--- src/rtl/bram_frame_writer_nin.sv ---
// Joins NUM_IN valid/ready streams into one packed word and writes a raster-order frame
// into one of NUM_BANKS BRAM frame buffers. Optional skew counter: WRITER_STALL_CNT_EN.
module bram_frame_writer_nin #(
  parameter int NUM_IN      = 2,
  parameter int CH_WIDTH    = 8,
  parameter int WIDTH       = 120,
  parameter int HEIGHT      = 240,
  parameter int FRAME_SIZE  = WIDTH * HEIGHT,
  parameter int ADDR_BITS   = $clog2(FRAME_SIZE),
  parameter int NUM_BANKS   = 2,
  parameter int BANK_BITS   = $clog2(NUM_BANKS),
  parameter int AUTO_TOGGLE = 1
) (
  input  logic                       clk,
  input  logic                       reset,
  input  logic [NUM_IN*CH_WIDTH-1:0] in_data,
  input  logic [NUM_IN-1:0]          in_valid,
  output logic [NUM_IN-1:0]          in_ready,
  input  logic                       start,
  input  logic                       abort,
  input  logic [BANK_BITS-1:0]       bank_sel_in,
  output logic                       idle,
  output logic                       frame_done,
  output logic [BANK_BITS-1:0]       wr_bank,
  output logic [NUM_IN*CH_WIDTH-1:0] wr_data,
  output logic [ADDR_BITS-1:0]       wr_address,
  output logic                       wr_ena,
  output logic [15:0]                stall_count
);

  typedef enum logic {IDLE, RUNNING} state_t;

  localparam logic [ADDR_BITS-1:0] LAST_ADDR = ADDR_BITS'(FRAME_SIZE - 1);
  localparam logic [BANK_BITS-1:0] LAST_BANK = BANK_BITS'(NUM_BANKS - 1);

  state_t                 state_q, state_d;
  logic [ADDR_BITS-1:0]   addr_q, addr_d;
  logic [BANK_BITS-1:0]   bank_q, bank_d;
  logic                   done_q, done_d;
  logic                   fire;

  // All streams are consumed together, so the write happens only when every one is valid.
  assign fire       = (state_q == RUNNING) && (&in_valid);
  assign in_ready   = {NUM_IN{fire}};
  assign wr_ena     = fire;
  assign wr_data    = in_data;
  assign wr_address = addr_q;
  assign wr_bank    = bank_q;
  assign frame_done = done_q;
  assign idle       = (state_q == IDLE);

  always_comb begin
    state_d = state_q;
    addr_d  = addr_q;
    bank_d  = bank_q;
    done_d  = 1'b0;
    case (state_q)
      IDLE: begin
        if (start && !abort) begin
          state_d = RUNNING;
          addr_d  = '0;
          if (AUTO_TOGGLE == 0) bank_d = bank_sel_in;
        end
      end
      RUNNING: begin
        if (fire) begin
          if (addr_q == LAST_ADDR) begin
            done_d  = 1'b1;
            state_d = IDLE;
            if (AUTO_TOGGLE != 0) bank_d = (bank_q == LAST_BANK) ? '0 : bank_q + 1'b1;
          end else begin
            addr_d = addr_q + 1'b1;
          end
        end
        // Abort overrides completion: the write still lands but the frame is not counted.
        if (abort) begin
          state_d = IDLE;
          addr_d  = '0;
          done_d  = 1'b0;
          bank_d  = bank_q;
        end
      end
      default: state_d = IDLE;
    endcase
  end

  always_ff @(posedge clk) begin
    if (reset) begin
      state_q <= IDLE;
      addr_q  <= '0;
      bank_q  <= '0;
      done_q  <= 1'b0;
    end else begin
      state_q <= state_d;
      addr_q  <= addr_d;
      bank_q  <= bank_d;
      done_q  <= done_d;
    end
  end

`ifdef WRITER_STALL_CNT_EN
  logic [15:0] stall_q, stall_d;

  // Counts running cycles where the input streams are skewed (some but not all valid).
  always_comb begin
    stall_d = stall_q;
    if ((state_q == IDLE) && start && !abort) begin
      stall_d = '0;
    end else if ((state_q == RUNNING) && (|in_valid) && !(&in_valid) && (stall_q != 16'hFFFF)) begin
      stall_d = stall_q + 16'd1;
    end
  end

  always_ff @(posedge clk) begin
    if (reset) stall_q <= '0;
    else       stall_q <= stall_d;
  end

  assign stall_count = stall_q;
`else
  assign stall_count = 16'd0;
`endif

endmodule

--- config.mk ---
export PLATFORM = ihp-sg13g2
export DESIGN_NAME = bram_frame_writer_nin
export DESIGN_NICKNAME = d
export VERILOG_FILES = /design/src/rtl/bram_frame_writer_nin.sv
export SDC_FILE = /design/constraint.sdc
export NUM_CORES = 1
export LEC_CHECK = 0
export BUFFER_PORTS_ARGS = -buffer_cell sg13g2_buf_2
export CELL_PAD_IN_SITES_DETAIL_PLACEMENT = 0
export CELL_PAD_IN_SITES_GLOBAL_PLACEMENT = 1
export CORE_UTILIZATION = 34
export CTS_CLUSTER_SIZE = 8
export DETAILED_ROUTE_END_ITERATION = 6
export GPL_TIMING_DRIVEN = 0
export PLACE_DENSITY = 0.93
export SLEW_MARGIN = 20
export SYNTH_ARGS = -nofsm -noshare
export SYNTH_HDL_FRONTEND = slang
export SYNTH_SLANG_ARGS = --single-unit
--- constraint.sdc ---
create_clock -name clk -period 1.5 [get_ports clk]
set_clock_uncertainty 0.05 [all_clocks]
set_input_delay 0.3 -clock clk [delete_from_list [all_inputs] [get_ports clk]]
set_output_delay 0.3 -clock clk [all_outputs]
set_load 0.03 [all_outputs]
--- ihp-sg13g2_excerpts/config.mk ---
# Excerpt of ihp-sg13g2/config.mk
# A value set with ?= is a default, which the design's own settings replace.
export DONT_USE_CELLS += \
sg13g2_lgcp_1 \
sg13g2_sighold \
sg13g2_slgcp_1 \
sg13g2_dfrbp_2
export CORE_MARGIN ?= 17.5
export PLACE_DENSITY ?= 0.65
export MIN_ROUTING_LAYER    ?= Metal2
export MAX_ROUTING_LAYER    ?= Metal5
--- ihp-sg13g2_excerpts/tech.lef ---
# Excerpt of ihp-sg13g2/lef/sg13g2_tech.lef
LAYER Metal2
  TYPE ROUTING ;
  DIRECTION VERTICAL ;
  PITCH 0.48 ;
  WIDTH 0.20 ;
END Metal2
LAYER Metal3
  TYPE ROUTING ;
  DIRECTION HORIZONTAL ;
  PITCH 0.42 ;
  WIDTH 0.20 ;
END Metal3
LAYER Metal4
  TYPE ROUTING ;
  DIRECTION VERTICAL ;
  PITCH 0.48 ;
  WIDTH 0.20 ;
END Metal4
LAYER Metal5
  TYPE ROUTING ;
  DIRECTION HORIZONTAL ;
  PITCH 0.42 ;
  WIDTH 0.20 ;
END Metal5
# Excerpt of ihp-sg13g2/lef/sg13g2_stdcell.lef
SITE CoreSite
  CLASS CORE ;
  SIZE 0.48 BY 3.78 ;
END CoreSite
--- ihp-sg13g2_excerpts/setRC.tcl ---
# Excerpt of ihp-sg13g2/setRC.tcl
# Resistance in kohm and capacitance in pF, per um of wire. Final timing uses extracted values instead.
set_layer_rc -layer Metal2 -resistance 2.53519E-03 -capacitance 1.69121E-04
set_layer_rc -layer Metal3 -resistance 1.54329E-03 -capacitance 1.82832E-04
set_layer_rc -layer Metal4 -resistance 6.31424E-04 -capacitance 1.66454E-04
set_layer_rc -layer Metal5 -resistance 6.84051E-04 -capacitance 8.57431E-05
set_wire_rc -signal -resistance 2.07259E-03 -capacitance 1.73072E-04
set_wire_rc -clock -resistance 2.48603E-03 -capacitance 1.44812E-04
--- ihp-sg13g2_excerpts/cells.lib ---
/* An excerpt, not the whole library; the values are those that the flow read. It holds, for a
   selection of cell families, the type with the most total area after synthesis of run 1. It also
   covers part of the worst setup path after layout of run 1. Some of that path's arcs have their
   delay table, with only the index points near the path's slews and loads. Of an arc's conditions,
   only those that set its delay on the path are kept. Other cells, attributes and tables are
   omitted. */
/* ihp-sg13g2/lib/sg13g2_stdcell_typ_1p20V_25C.lib */
library (sg13g2_stdcell_typ_1p20V_25C) {
  delay_model : table_lookup;
  capacitive_load_unit (1,pf);
  leakage_power_unit : "1pW";
  time_unit : "1ns";
  voltage_unit : "1V";
  nom_temperature : 25;
  nom_voltage : 1.2;
  operating_conditions (sg13g2_stdcell_typ_1p20V_25C) {
    process : 1;
    temperature : 25;
    voltage : 1.2;
  }
  lu_table_template (TIMING_DELAY_7x7ds1) {
    variable_1 : input_net_transition;
    variable_2 : total_output_net_capacitance;
  }
  cell (sg13g2_a21oi_1) {
    area : 9.072;
    cell_leakage_power : 114.477;
    pin (Y) {
      direction : "output";
      function : "!((A1*A2)+B1)";
    }
    pin (A1) {
      direction : "input";
      capacitance : 0.00301392;
    }
    pin (A2) {
      direction : "input";
      capacitance : 0.00304949;
    }
    pin (B1) {
      direction : "input";
      capacitance : 0.00287829;
    }
  }
  cell (sg13g2_and3_1) {
    area : 12.7008;
    pin (X) {
      direction : "output";
      function : "(A*B*C)";
      timing () {
        related_pin : "A";
        timing_sense : positive_unate;
        timing_type : combinational;
        cell_rise (TIMING_DELAY_7x7ds1) {
          index_1 ("0.0186, 0.0966, 0.174");
          index_2 ("0.001, 0.0234");
          values ( \
            "0.0899004, 0.165508", \
            "0.1217, 0.197818", \
            "0.144849, 0.222502" \
          );
        }
      }
    }
    pin (A) {
      direction : "input";
      capacitance : 0.00253572;
    }
    pin (B) {
      direction : "input";
      capacitance : 0.00251441;
    }
    pin (C) {
      direction : "input";
      capacitance : 0.00252248;
    }
  }
  cell (sg13g2_buf_1) {
    area : 7.2576;
    cell_leakage_power : 110.317;
    pin (X) {
      direction : "output";
      function : "A";
    }
    pin (A) {
      direction : "input";
      capacitance : 0.00226339;
    }
  }
  cell (sg13g2_buf_2) {
    area : 9.072;
    pin (X) {
      direction : "output";
      function : "A";
      timing () {
        related_pin : "A";
        timing_sense : positive_unate;
        timing_type : combinational;
        cell_rise (TIMING_DELAY_7x7ds1) {
          index_1 ("0.0186, 0.0966");
          index_2 ("0.001, 0.0468");
          values ( \
            "0.0560683, 0.126202", \
            "0.0935084, 0.164723" \
          );
        }
      }
    }
    pin (A) {
      direction : "input";
      capacitance : 0.00261926;
    }
  }
  cell (sg13g2_buf_8) {
    area : 23.5872;
    pin (X) {
      direction : "output";
      function : "A";
      timing () {
        related_pin : "A";
        timing_sense : positive_unate;
        timing_type : combinational;
        cell_rise (TIMING_DELAY_7x7ds1) {
          index_1 ("0.0186, 0.0966");
          index_2 ("0.001, 0.1872");
          values ( \
            "0.0558704, 0.128711", \
            "0.0936785, 0.167695" \
          );
        }
      }
    }
    pin (A) {
      direction : "input";
      capacitance : 0.00856578;
    }
  }
  cell (sg13g2_dfrbpq_1) {
    area : 48.9888;
    cell_leakage_power : 510.516;
    pin (Q) {
      direction : "output";
      function : "IQ";
    }
    pin (CLK) {
      direction : "input";
      capacitance : 0.00276968;
    }
    pin (D) {
      direction : "input";
      capacitance : 0.00141962;
    }
    pin (RESET_B) {
      direction : "input";
      capacitance : 0.00508666;
    }
    ff (IQ,IQN) {
      clear : "RESET_B'";
      clocked_on : "CLK";
      next_state : "D";
    }
  }
  cell (sg13g2_dfrbpq_2) {
    area : 50.8032;
    pin (Q) {
      direction : "output";
      function : "IQ";
      timing () {
        related_pin : "CLK";
        timing_sense : non_unate;
        timing_type : rising_edge;
        cell_rise (TIMING_DELAY_7x7ds1) {
          index_1 ("0.0186, 0.0966, 0.174");
          index_2 ("0.001, 0.0468");
          values ( \
            "0.167479, 0.239245", \
            "0.205028, 0.276785", \
            "0.230715, 0.302456" \
          );
        }
      }
    }
    pin (CLK) {
      direction : "input";
      capacitance : 0.00277906;
    }
    pin (D) {
      direction : "input";
      capacitance : 0.00142328;
    }
    pin (RESET_B) {
      direction : "input";
      capacitance : 0.00513072;
    }
    ff (IQ,IQN) {
      clear : "RESET_B'";
      clocked_on : "CLK";
      next_state : "D";
    }
  }
  cell (sg13g2_mux2_1) {
    area : 18.144;
    cell_leakage_power : 246.339;
    pin (X) {
      direction : "output";
      function : "(!S*A0)+(S*A1)";
      timing () {
        related_pin : "S";
        timing_sense : negative_unate;
        timing_type : combinational;
        when : "(A0 * !A1)";
        cell_rise (TIMING_DELAY_7x7ds1) {
          index_1 ("0.0186, 0.0966, 0.174");
          index_2 ("0.001, 0.0234");
          values ( \
            "0.115562, 0.184804", \
            "0.148863, 0.218209", \
            "0.169573, 0.238893" \
          );
        }
      }
    }
    pin (A0) {
      direction : "input";
      capacitance : 0.00278055;
    }
    pin (A1) {
      direction : "input";
      capacitance : 0.00288461;
    }
    pin (S) {
      direction : "input";
      capacitance : 0.00505031;
    }
  }
  cell (sg13g2_nand4_1) {
    area : 10.8864;
    pin (Y) {
      direction : "output";
      function : "!(A*B*C*D)";
      timing () {
        related_pin : "C";
        timing_sense : negative_unate;
        timing_type : combinational;
        cell_fall (TIMING_DELAY_7x7ds1) {
          index_1 ("0.0186, 0.0966");
          index_2 ("0.001, 0.0234, 0.039");
          values ( \
            "0.0791897, 0.257114, 0.379621", \
            "0.10484, 0.287102, 0.410026" \
          );
        }
      }
    }
    pin (A) {
      direction : "input";
      capacitance : 0.00287103;
    }
    pin (B) {
      direction : "input";
      capacitance : 0.00301034;
    }
    pin (C) {
      direction : "input";
      capacitance : 0.00302907;
    }
    pin (D) {
      direction : "input";
      capacitance : 0.00299934;
    }
  }
}
# --- Yosys cells after proc, flatten, opt, wreduce, memory -nomap -nowiden ---
# Index checks and enable logic that the tools add are counted.
classes:
  addsub: 2
  mux: 12
  reduce_logical: 7
  eq_ne: 4
  n_bitwise: 3
ops:
  columns: ["operator", "count"]
  rows:
  - ["$mux 15", 4]
  - ["$pmux 15 s2", 1]
  - ["$add 15x1->15 const B", 1]
  - ["$eq 15x15->1 const B", 1]
  - ["$mux 1", 6]
  - ["$ne 3x3->1 const B", 2]
  - ["$reduce_and 4->1", 1]
  - ["$reduce_or 4->1", 1]
  - ["$not 1->1", 3]
  - ["$reduce_and 3->1", 1]
  - ["$logic_and 1x1->1", 2]
  - ["$ne 2x1->1 const B", 1]
  - ["$pmux 1 s2", 1]
  - ["$reduce_and 2->1", 1]
  - ["$add 1x1->1 const B", 1]
  - ["$logic_not 1->1", 1]
totals:
  out_inout_bits: 53
  inputBits: 23
  ff_bits: 18
  elab_cells: 32

# --- Logic depth before layout (Yosys ltp) ---
# Gate-level depths: netlist of run 1.
depth:
  ltp_word: 5
  mapped_depth: 6

# --- Worst setup path before layout of run 1 ---
# Ideal clock, no wire load.
synth_timing:
  kind: "reg2reg"
  start: "register addr_q[0], in the netlist wr_address[0]"
  end: "register addr_q[11], in the netlist wr_address[11]"
  arrival_time_ns: 1.095
  setup_slack_ns: 0.237
  synth_period_minus_slack_ns: 1.263
  path_stages_with_launch: 7
  cell_sequence: "dfrbpq_1 and4_1 buf_8 and4_1 buf_8 nand4_1 mux2_1"
synth_via:
  elab_chain_cells: 5
  elab_cells_between_ends: 8
synth_rtl:
  columns: ["item", "line", "source"]
  rows:
  - ["start, declared", "37", "logic [ADDR_BITS-1:0] addr_q, addr_d;"]
  - ["start signal, assigned", "95", "addr_q <= addr_d;"]
  - ["$add 15x1->15", "72", "addr_d = addr_q + 1'b1;"]
  - ["$mux 15", "67", "if (addr_q == LAST_ADDR) begin"]
  - ["$mux 15", "66", "if (fire) begin"]
  - ["$mux 15", "76", "if (abort) begin"]
  - ["$pmux 15 s2", "57", "case (state_q)"]
# Parallel ways exist; a longest one is shown, timed or not. The select of a mux whose other input is x is not followed.
# A chain may end at the register's enable or synchronous reset.

# --- Final worst setup path of run 1 ---
layout_timing:
  start: "register addr_q[4], in the netlist wr_address[4]"
  end: "register addr_q[14], in the netlist wr_address[14]"
# Same word-level chain as after synthesis.

# --- Cells and area after synthesis of run 1, for the excerpt's cell types ---
synth_cells_by_type:
  columns: ["lib_cell", "count", "total_area_um2"]
  rows:
  - ["dfrbpq_1", 18, 881.8]
  - ["buf_1", 36, 261.3]
  - ["mux2_1", 9, 163.3]
  - ["a21oi_1", 12, 108.9]
  - ["buf_8", 2, 47.2]
  - ["nand4_1", 4, 43.5]
  - ["and3_1", 2, 25.4]
  - ["buf_2", 1, 9.1]
  - ["other types (20)", 81, 740.2]
  - ["all cells", 165, 2280.7]

# --- Slew, load and delay along the final worst setup path of run 1 ---
# Loads are pin plus wire capacitance. Wire resistance can move a delay away from a plain table lookup.
layout_path_start:
  kind: "reg2reg"
  launch_clk_at_ns: 0.1855
layout_arcs:
  columns: ["lib_cell", "arc", "edge_in_out", "wire_delay_in_ns", "in_slew_ns", "output_load_pF", "arc_delay_ns", "out_arrival_ns"]
  rows:
  - ["dfrbpq_2", "CLK->Q", "rise->rise", 0.0000, 0.0393, 0.0280, 0.2197, 0.4051]
  - ["and3_1", "A->X", "rise->rise", 0.0002, 0.0681, 0.0050, 0.1237, 0.5290]
  - ["buf_4", "A->X", "rise->rise", 0.0000, 0.0395, 0.0138, 0.0925, 0.6216]
  - ["buf_2", "A->X", "rise->rise", 0.0003, 0.0315, 0.0370, 0.1173, 0.7392]
  - ["and4_1", "D->X", "rise->rise", 0.0003, 0.0843, 0.0094, 0.1942, 0.9336]
  - ["buf_8", "A->X", "rise->rise", 0.0000, 0.0618, 0.0090, 0.0799, 1.0136]
  - ["buf_2", "A->X", "rise->rise", 0.0000, 0.0202, 0.0360, 0.1100, 1.1236]
  - ["nand4_1", "C->Y", "rise->fall", 0.0008, 0.0821, 0.0067, 0.1465, 1.2709]
  - ["mux2_1", "S->X", "fall->rise", 0.0001, 0.1335, 0.0019, 0.1615, 1.4325]
layout_path_end:
  arrival_time_ns: 1.4325
  t_required_ns: 1.5197
  setup_slack_ns: 0.0872

==> results of run 1 <==
==> worst max-delay path: cells and delay by family (launching register included) <==
kind,cells,cell delay [ns]
AND/OR/NAND/NOR,3,0.46
multiplexers,1,0.16
buffers and inverters,4,0.40
flip-flops,1,0.22
==> power groups by stage <==
stage / sequential (mW) / combinational, mW / clock (mW)
floorplan: 0.659 / 0.0880 / 0
global placement: 0.659 / 0.119 / 0
detailed placement: 0.659 / 0.122 / 0
CTS: 0.651 / 0.123 / 0.248
global route: 0.650 / 0.136 / 0.268
finish: 0.651 / 0.124 / 0.239
==> per-layer routing <==
layer / track usage / vias to the layer above
Metal1: - / 683
Metal2: 0.135 / 507
Metal3: 0.0801 / 14
Metal4: 0 / 0
Metal5: 0 / -
==> cell usage after synthesis (all sizes together) <==
| cell type | instances |
|---|---|
| buf | 40 |
| dfrbpq | 18 |
| a21oi | 12 |
| and2 | 11 |
| nor2 | 11 |
| inv | 9 |
| mux2 | 9 |
| nand3 | 9 |
| nand2 | 7 |
| a21o | 5 |
| a221oi | 4 |
| nand4 | 4 |
| nor3 | 4 |
| and4 | 3 |
| nor2b | 3 |
| o21ai | 3 |
| and3 | 2 |
| nand2b | 2 |
| nor4 | 2 |
| or2 | 2 |
| a22oi | 1 |
| nand3b | 1 |
| or3 | 1 |
| tiehi | 1 |
| tielo | 1 |
==> sequential cells by signal (all words and copies together) (netlist names) <==
register,count
frame_done,1
state_q,1
wr_address,15
wr_bank,1
==> logic make-up (layout without fill, tap and decap cells) <==
group           Yosys count  in the layout  synth area share
simple gates             62             62             0.251
buf+inv                  49            104             0.167
compound gates           25             25             0.118
flops                    18             18             0.387
mux                       9              9            0.0716
other cells               2             34           0.00636
==> final cells by class <==
| class | instances | area, sq um |
|---|---|---|
| inverters | 9 | 49.0 |
| repair buffers | 48 | 428 |
| fillers | 418 | 3450 |
| plain buffers | 40 | 332 |
| clock buffers | 5 | 72.6 |
| flip-flops and latches | 18 | 887 |
| multi-input cells | 96 | 1000 |
| tie cells | 34 | 247 |
| clock inverters | 2 | 10.9 |
==> what timing repair did <==
action,4_1_cts,5_1_grt
endpoints found under the setup margin,2,2
pin swaps,1,0
resized for setup,2,3
==> cells in the final DEF (no fill, tap or decap), types with 4 or more instances in the layout <==
cell type	n
nor3_1	4
a221oi_1	4
tiehi	18
inv_1	11
and2_1	11
dfrbpq_1	15
buf_2	45
nand3_1	9
nor2_1	11
nand4_1	4
a21o_1	5
mux2_1	9
buf_1	40
a21oi_1	12
nand2_1	7
buf_4	6
tielo	16
==> stage by stage <==
step | setup TNS (ns) | worst slack, ns
CTS | 0 | 0.0351
global placement | 0 | 0.139
finish | 0 | 0.0872
floorplan | 0 | 0.237
global route | 0 | 0.0174
detailed placement | -0.150 | -0.0849
==> path summary, 6_finish.rpt <==
check                                   from  slack, ns                           to
setup / recovery  wr_address[4]$_SDFFE_PP0P_       0.09  wr_address[14]$_SDFFE_PP0P_
hold reg to reg   wr_address[1]$_SDFFE_PP0P_       0.29   wr_address[1]$_SDFFE_PP0P_
hold / removal                         reset       0.24        frame_done$_SDFF_PP0_
setup reg to reg  wr_address[4]$_SDFFE_PP0P_       0.09  wr_address[14]$_SDFFE_PP0P_
==> results.cfg, run 1 <==
[outcome]
status = finished, final reports clean

[sta]
hold_viol_final = 0
setup_viol = 0
post-route-min-period_ns = 1.41
drv_fanout = 0
worst_hold_slack_ns = 0.239
timing.fmax_mhz = 708
drv_slew = 0
worst_slew_pin_slew_ns = 0.258
final.period_utilization = 0.942
rsz0062_at_grt = no
relSlewSlack = 0.897

[floorplan]
die_w_um = 117
initial_core_util = 0.352
die_h_um = 117
ioPinCount = 76
fp.coreArea_sq_um = 6480
taps = 0
die_area_sq_um = 13700
row_count = 21

[layout]
fin_util = 0.468
antennaDiodeCount = 0
fin_nets = 275
instances_no_fill = 252
area_growth_syn_to_layout_pct = 32.9
design_area_sq_um = 3030
drive_above_1_share = 0.222

[global_route]
antenna_found_initial = 0
grt_pass1_wl_um = 8010
grt_overflow_total = 0
first_global_vias = 1236
grt_max_degree = 9
globalRouteTotalUtil = 0.0520

[synth]
synth_top_area_cell = dfrbpq_1
ys_ff_latch = 18
netlist-cell-type-count = 28
synthCells = 165
syn_area_sq_um = 2280
syn_avg_cell_area_sq_um = 13.8
netlist.area_leader.share = 0.387
yosysWarningCount = 1
yosys-top-cells-area = dfrbpq_1 (39%), buf_1 (11%), mux2_1 (7.2%), a21oi_1 (4.8%), and2_1 (4.4%)
synth_seq_area_share = 0.387

[clock_network]
cts_max_level = 2
cts_setup_buffers = 0
clk_latency_ns = 0.19
clock_sinks = 18
clockBufferDepth = 2
root_buffer = buf_4
cts_hold_buffers = 0
cts_tree = built
cts_made_buffers = 5
clkSlewWorstSetupHoldPaths_ns = 0.04

[setup_path]
critPathMaxStageDelay_ns = 0.22
crit_path_frequent_cell = buf_2
crit_chain = and3_1 > buf_4 > buf_2 > and4_1 > buf_8 > buf_2 > nand4_1 > mux2_1
required_ns = 1.52
arrival_ns = 1.43
cp_slowest_cell = dfrbpq_2
critPathKind = register to register
cp-end-kind = register
worstRegToRegCells = 8
crit_path_start_kind = register
critPathMaxFanout = 8

[route]
viasPerCell = 4.78
dr_wl_metal4_um = 76
antenna_left = 0
drc = 0
wl_metal2_um = 2790
top_layer = Metal4
dr.pass1.iters = 4
routed_wl_um = 5100
route.metal3.wl_um = 2240
wire_per_inst_um = 20.2
dr_total_vias = 1204
drt-initial-drc-count = 84

[placement]
portBuffers = 42
hpwl_um = 4320
dp_cells = 245
place.gp.congestion = 0.530
placed_cell_area_sq_um = 2940

[pwr]
p_clk_frac = 0.235
p_switching_uw = 200
combPwrFrac = 0.123
internal_power_uw = 814
swShare = 0.197
p_leak_nw = 224
vdd_drop_max_mv = 1.54
p_per_area_nw_per_um2 = 335
power_frac_seq = 0.642
p_total_mw = 1.01

[worst_hold_path]
whs_path_depth = 2
hp-class = input port to register

[run]
maxCapViolCount = 0
No activity file was read; power rests on OpenSTA's default activity.
==> run 2, diff against run 1 <==
--- a/config.mk
+++ b/config.mk
@@ -5,7 +5,7 @@
 export SDC_FILE = /design/constraint.sdc
 export NUM_CORES = 1
 export LEC_CHECK = 0
-export BUFFER_PORTS_ARGS = -buffer_cell sg13g2_buf_2
+export BUFFER_PORTS_ARGS = -buffer_cell sg13g2_buf_4
 export CELL_PAD_IN_SITES_DETAIL_PLACEMENT = 0
 export CELL_PAD_IN_SITES_GLOBAL_PLACEMENT = 1
 export CORE_UTILIZATION = 34
==> constraint.sdc (replaced) <==
create_clock -name clk -period 1.51 [get_ports clk]
set_clock_uncertainty 0.05 [all_clocks]
set_input_delay 0.302 -clock clk [delete_from_list [all_inputs] [get_ports clk]]
set_output_delay 0.302 -clock clk [all_outputs]
set_load 0.03 [all_outputs]
==> run 2 against run 1 <==
Against the previous run: critical path depth unchanged; sequential power decreased by 0.6%; combinational power increased by 10%; highest routed layer unchanged.
==> results.cfg, run 2 (synthesized netlist as in run 1, its figures left out) <==
[layout]
final_common_cell = buf_4
fin_util = 0.503
drive_above_1_share = 0.222
area_growth_syn_to_layout_pct = 42.9
multi_input_area_sq_um = 1000
nFillCells = 403
antennaDiodeCount = 0
fin_nets = 275
seq_area_sq_um = 887
largest_register_ffs = 15
layout_common_cells = buf_4 (48), buf_1 (40), tiehi (18)

[route]
antenna_left = 0
wire_per_inst_um = 20.2
routed_wl_um = 5090
drc = 0
dr.pass1.iters = 4
dr_total_vias = 1189
viasPerCell = 4.72
drt-initial-drc-count = 69

[sta]
drv_slew = 0
post-route-min-period_ns = 1.40
worst_hold_slack_ns = 0.218
final.period_utilization = 0.928
tns_ns = 0
hold_viol_final = 0
setup_viol = 0
drv_fanout = 0
timing.fmax_mhz = 714
relSlewSlack = 0.887
worst_slew_pin_slew_ns = 0.284

[global_route]
grt_pass1_wl_um = 7900
first_global_vias = 1228
antenna_found_initial = 0
grt_overflow_total = 0
grt_max_degree = 9
globalRouteTotalUtil = 0.0524

[placement]
portBuffers = 42
place.gp.congestion = 0.526
hpwl_um = 4260

[clock_network]
cts_hold_buffers = 0
root_buffer = buf_4
clk_latency_ns = 0.19
clkSlewWorstSetupHoldPaths_ns = 0.04
cts_max_level = 2
cts_tree = built
cts_setup_buffers = 0
clockBufferDepth = 2
cts_made_buffers = 5
clock_sinks = 18

[floorplan]
fp.coreArea_sq_um = 6480
die_w_um = 117
ioPinCount = 76
die_area_sq_um = 13700
taps = 0
die_h_um = 117
initial_core_util = 0.352
row_count = 21

[setup_path]
crit_path_start_kind = register
critPathMaxFanout = 8
cp-end-kind = register
required_ns = 1.54
critPathKind = register to register
arrival_ns = 1.43

[pwr]
vdd_drop_max_mv = 1.64
p_leak_nw = 217
p_total_mw = 1.03
p_per_area_nw_per_um2 = 315

[outcome]
status = finished, final reports clean

[run]
maxCapViolCount = 0

[worst_hold_path]
hp-class = input port to register
-- run 2: layout make-up --
type / instances / area share
clock inverter: 2 / 0.00334
clock buffer: 5 / 0.0223
tie: 34 / 0.0757
buffer: 40 / 0.102
timing repair buffer: 48 / 0.202
sequential: 18 / 0.272
inverter: 9 / 0.0150
multi-input combinational: 96 / 0.308
-- run 2: metrics by stage --
stage          area (sq um)  setup slack [ns]  cells
3_5_place_dp           3170           -0.0349    245
2_1_floorplan          2510             0.247    197
3_3_place_gp           3120             0.130    239
4_1_cts                3250            0.0100    252
5_1_grt                3260          -0.00877    252
6_report               3260             0.109    252
-- run 2: report_power, final --
group	internal, mW	total, mW	switching, mW
Sequential	0.646	0.647	0.00117
Clock	0.126	0.243	0.117
Combinational	0.0501	0.137	0.0868
Total	0.821	1.03	0.205
-- run 2: final timing paths --
kind,end,from,depth (start not counted),slack [ns]
min,frame_done$_SDFF_PP0_,reset,2,0.22
min reg2reg,wr_address[1]$_SDFFE_PP0P_,wr_address[1]$_SDFFE_PP0P_,2,0.29
max reg2reg,wr_address[11]$_SDFFE_PP0P_,wr_address[6]$_SDFFE_PP0P_,8,0.11
max,wr_address[11]$_SDFFE_PP0P_,wr_address[6]$_SDFFE_PP0P_,8,0.11
-- run 2: timing repair --
action,CTS,global route
setup endpoints to repair,2,5
resized for setup,1,4
pin swaps,0,0
hold endpoints to repair,0,0
-- run 2: worst max-delay path, stage by stage (launching register included) --
cell      delay (ns)
dfrbpq_2        0.21
and3_1          0.14
buf_4           0.10
buf_2           0.11
and4_1          0.19
buf_8           0.08
buf_2           0.11
nand4_1         0.14
mux2_1          0.16
-- run 2: per-layer routing --
layer / vias to the layer above / routed length (um) / GRT usage
Metal1: 683 / - / -
Metal2: 492 / 2740 / 0.133
Metal3: 14 / 2260 / 0.0816
Metal4: 0 / 90 / 0.00174
Metal5: - / 0 / 0
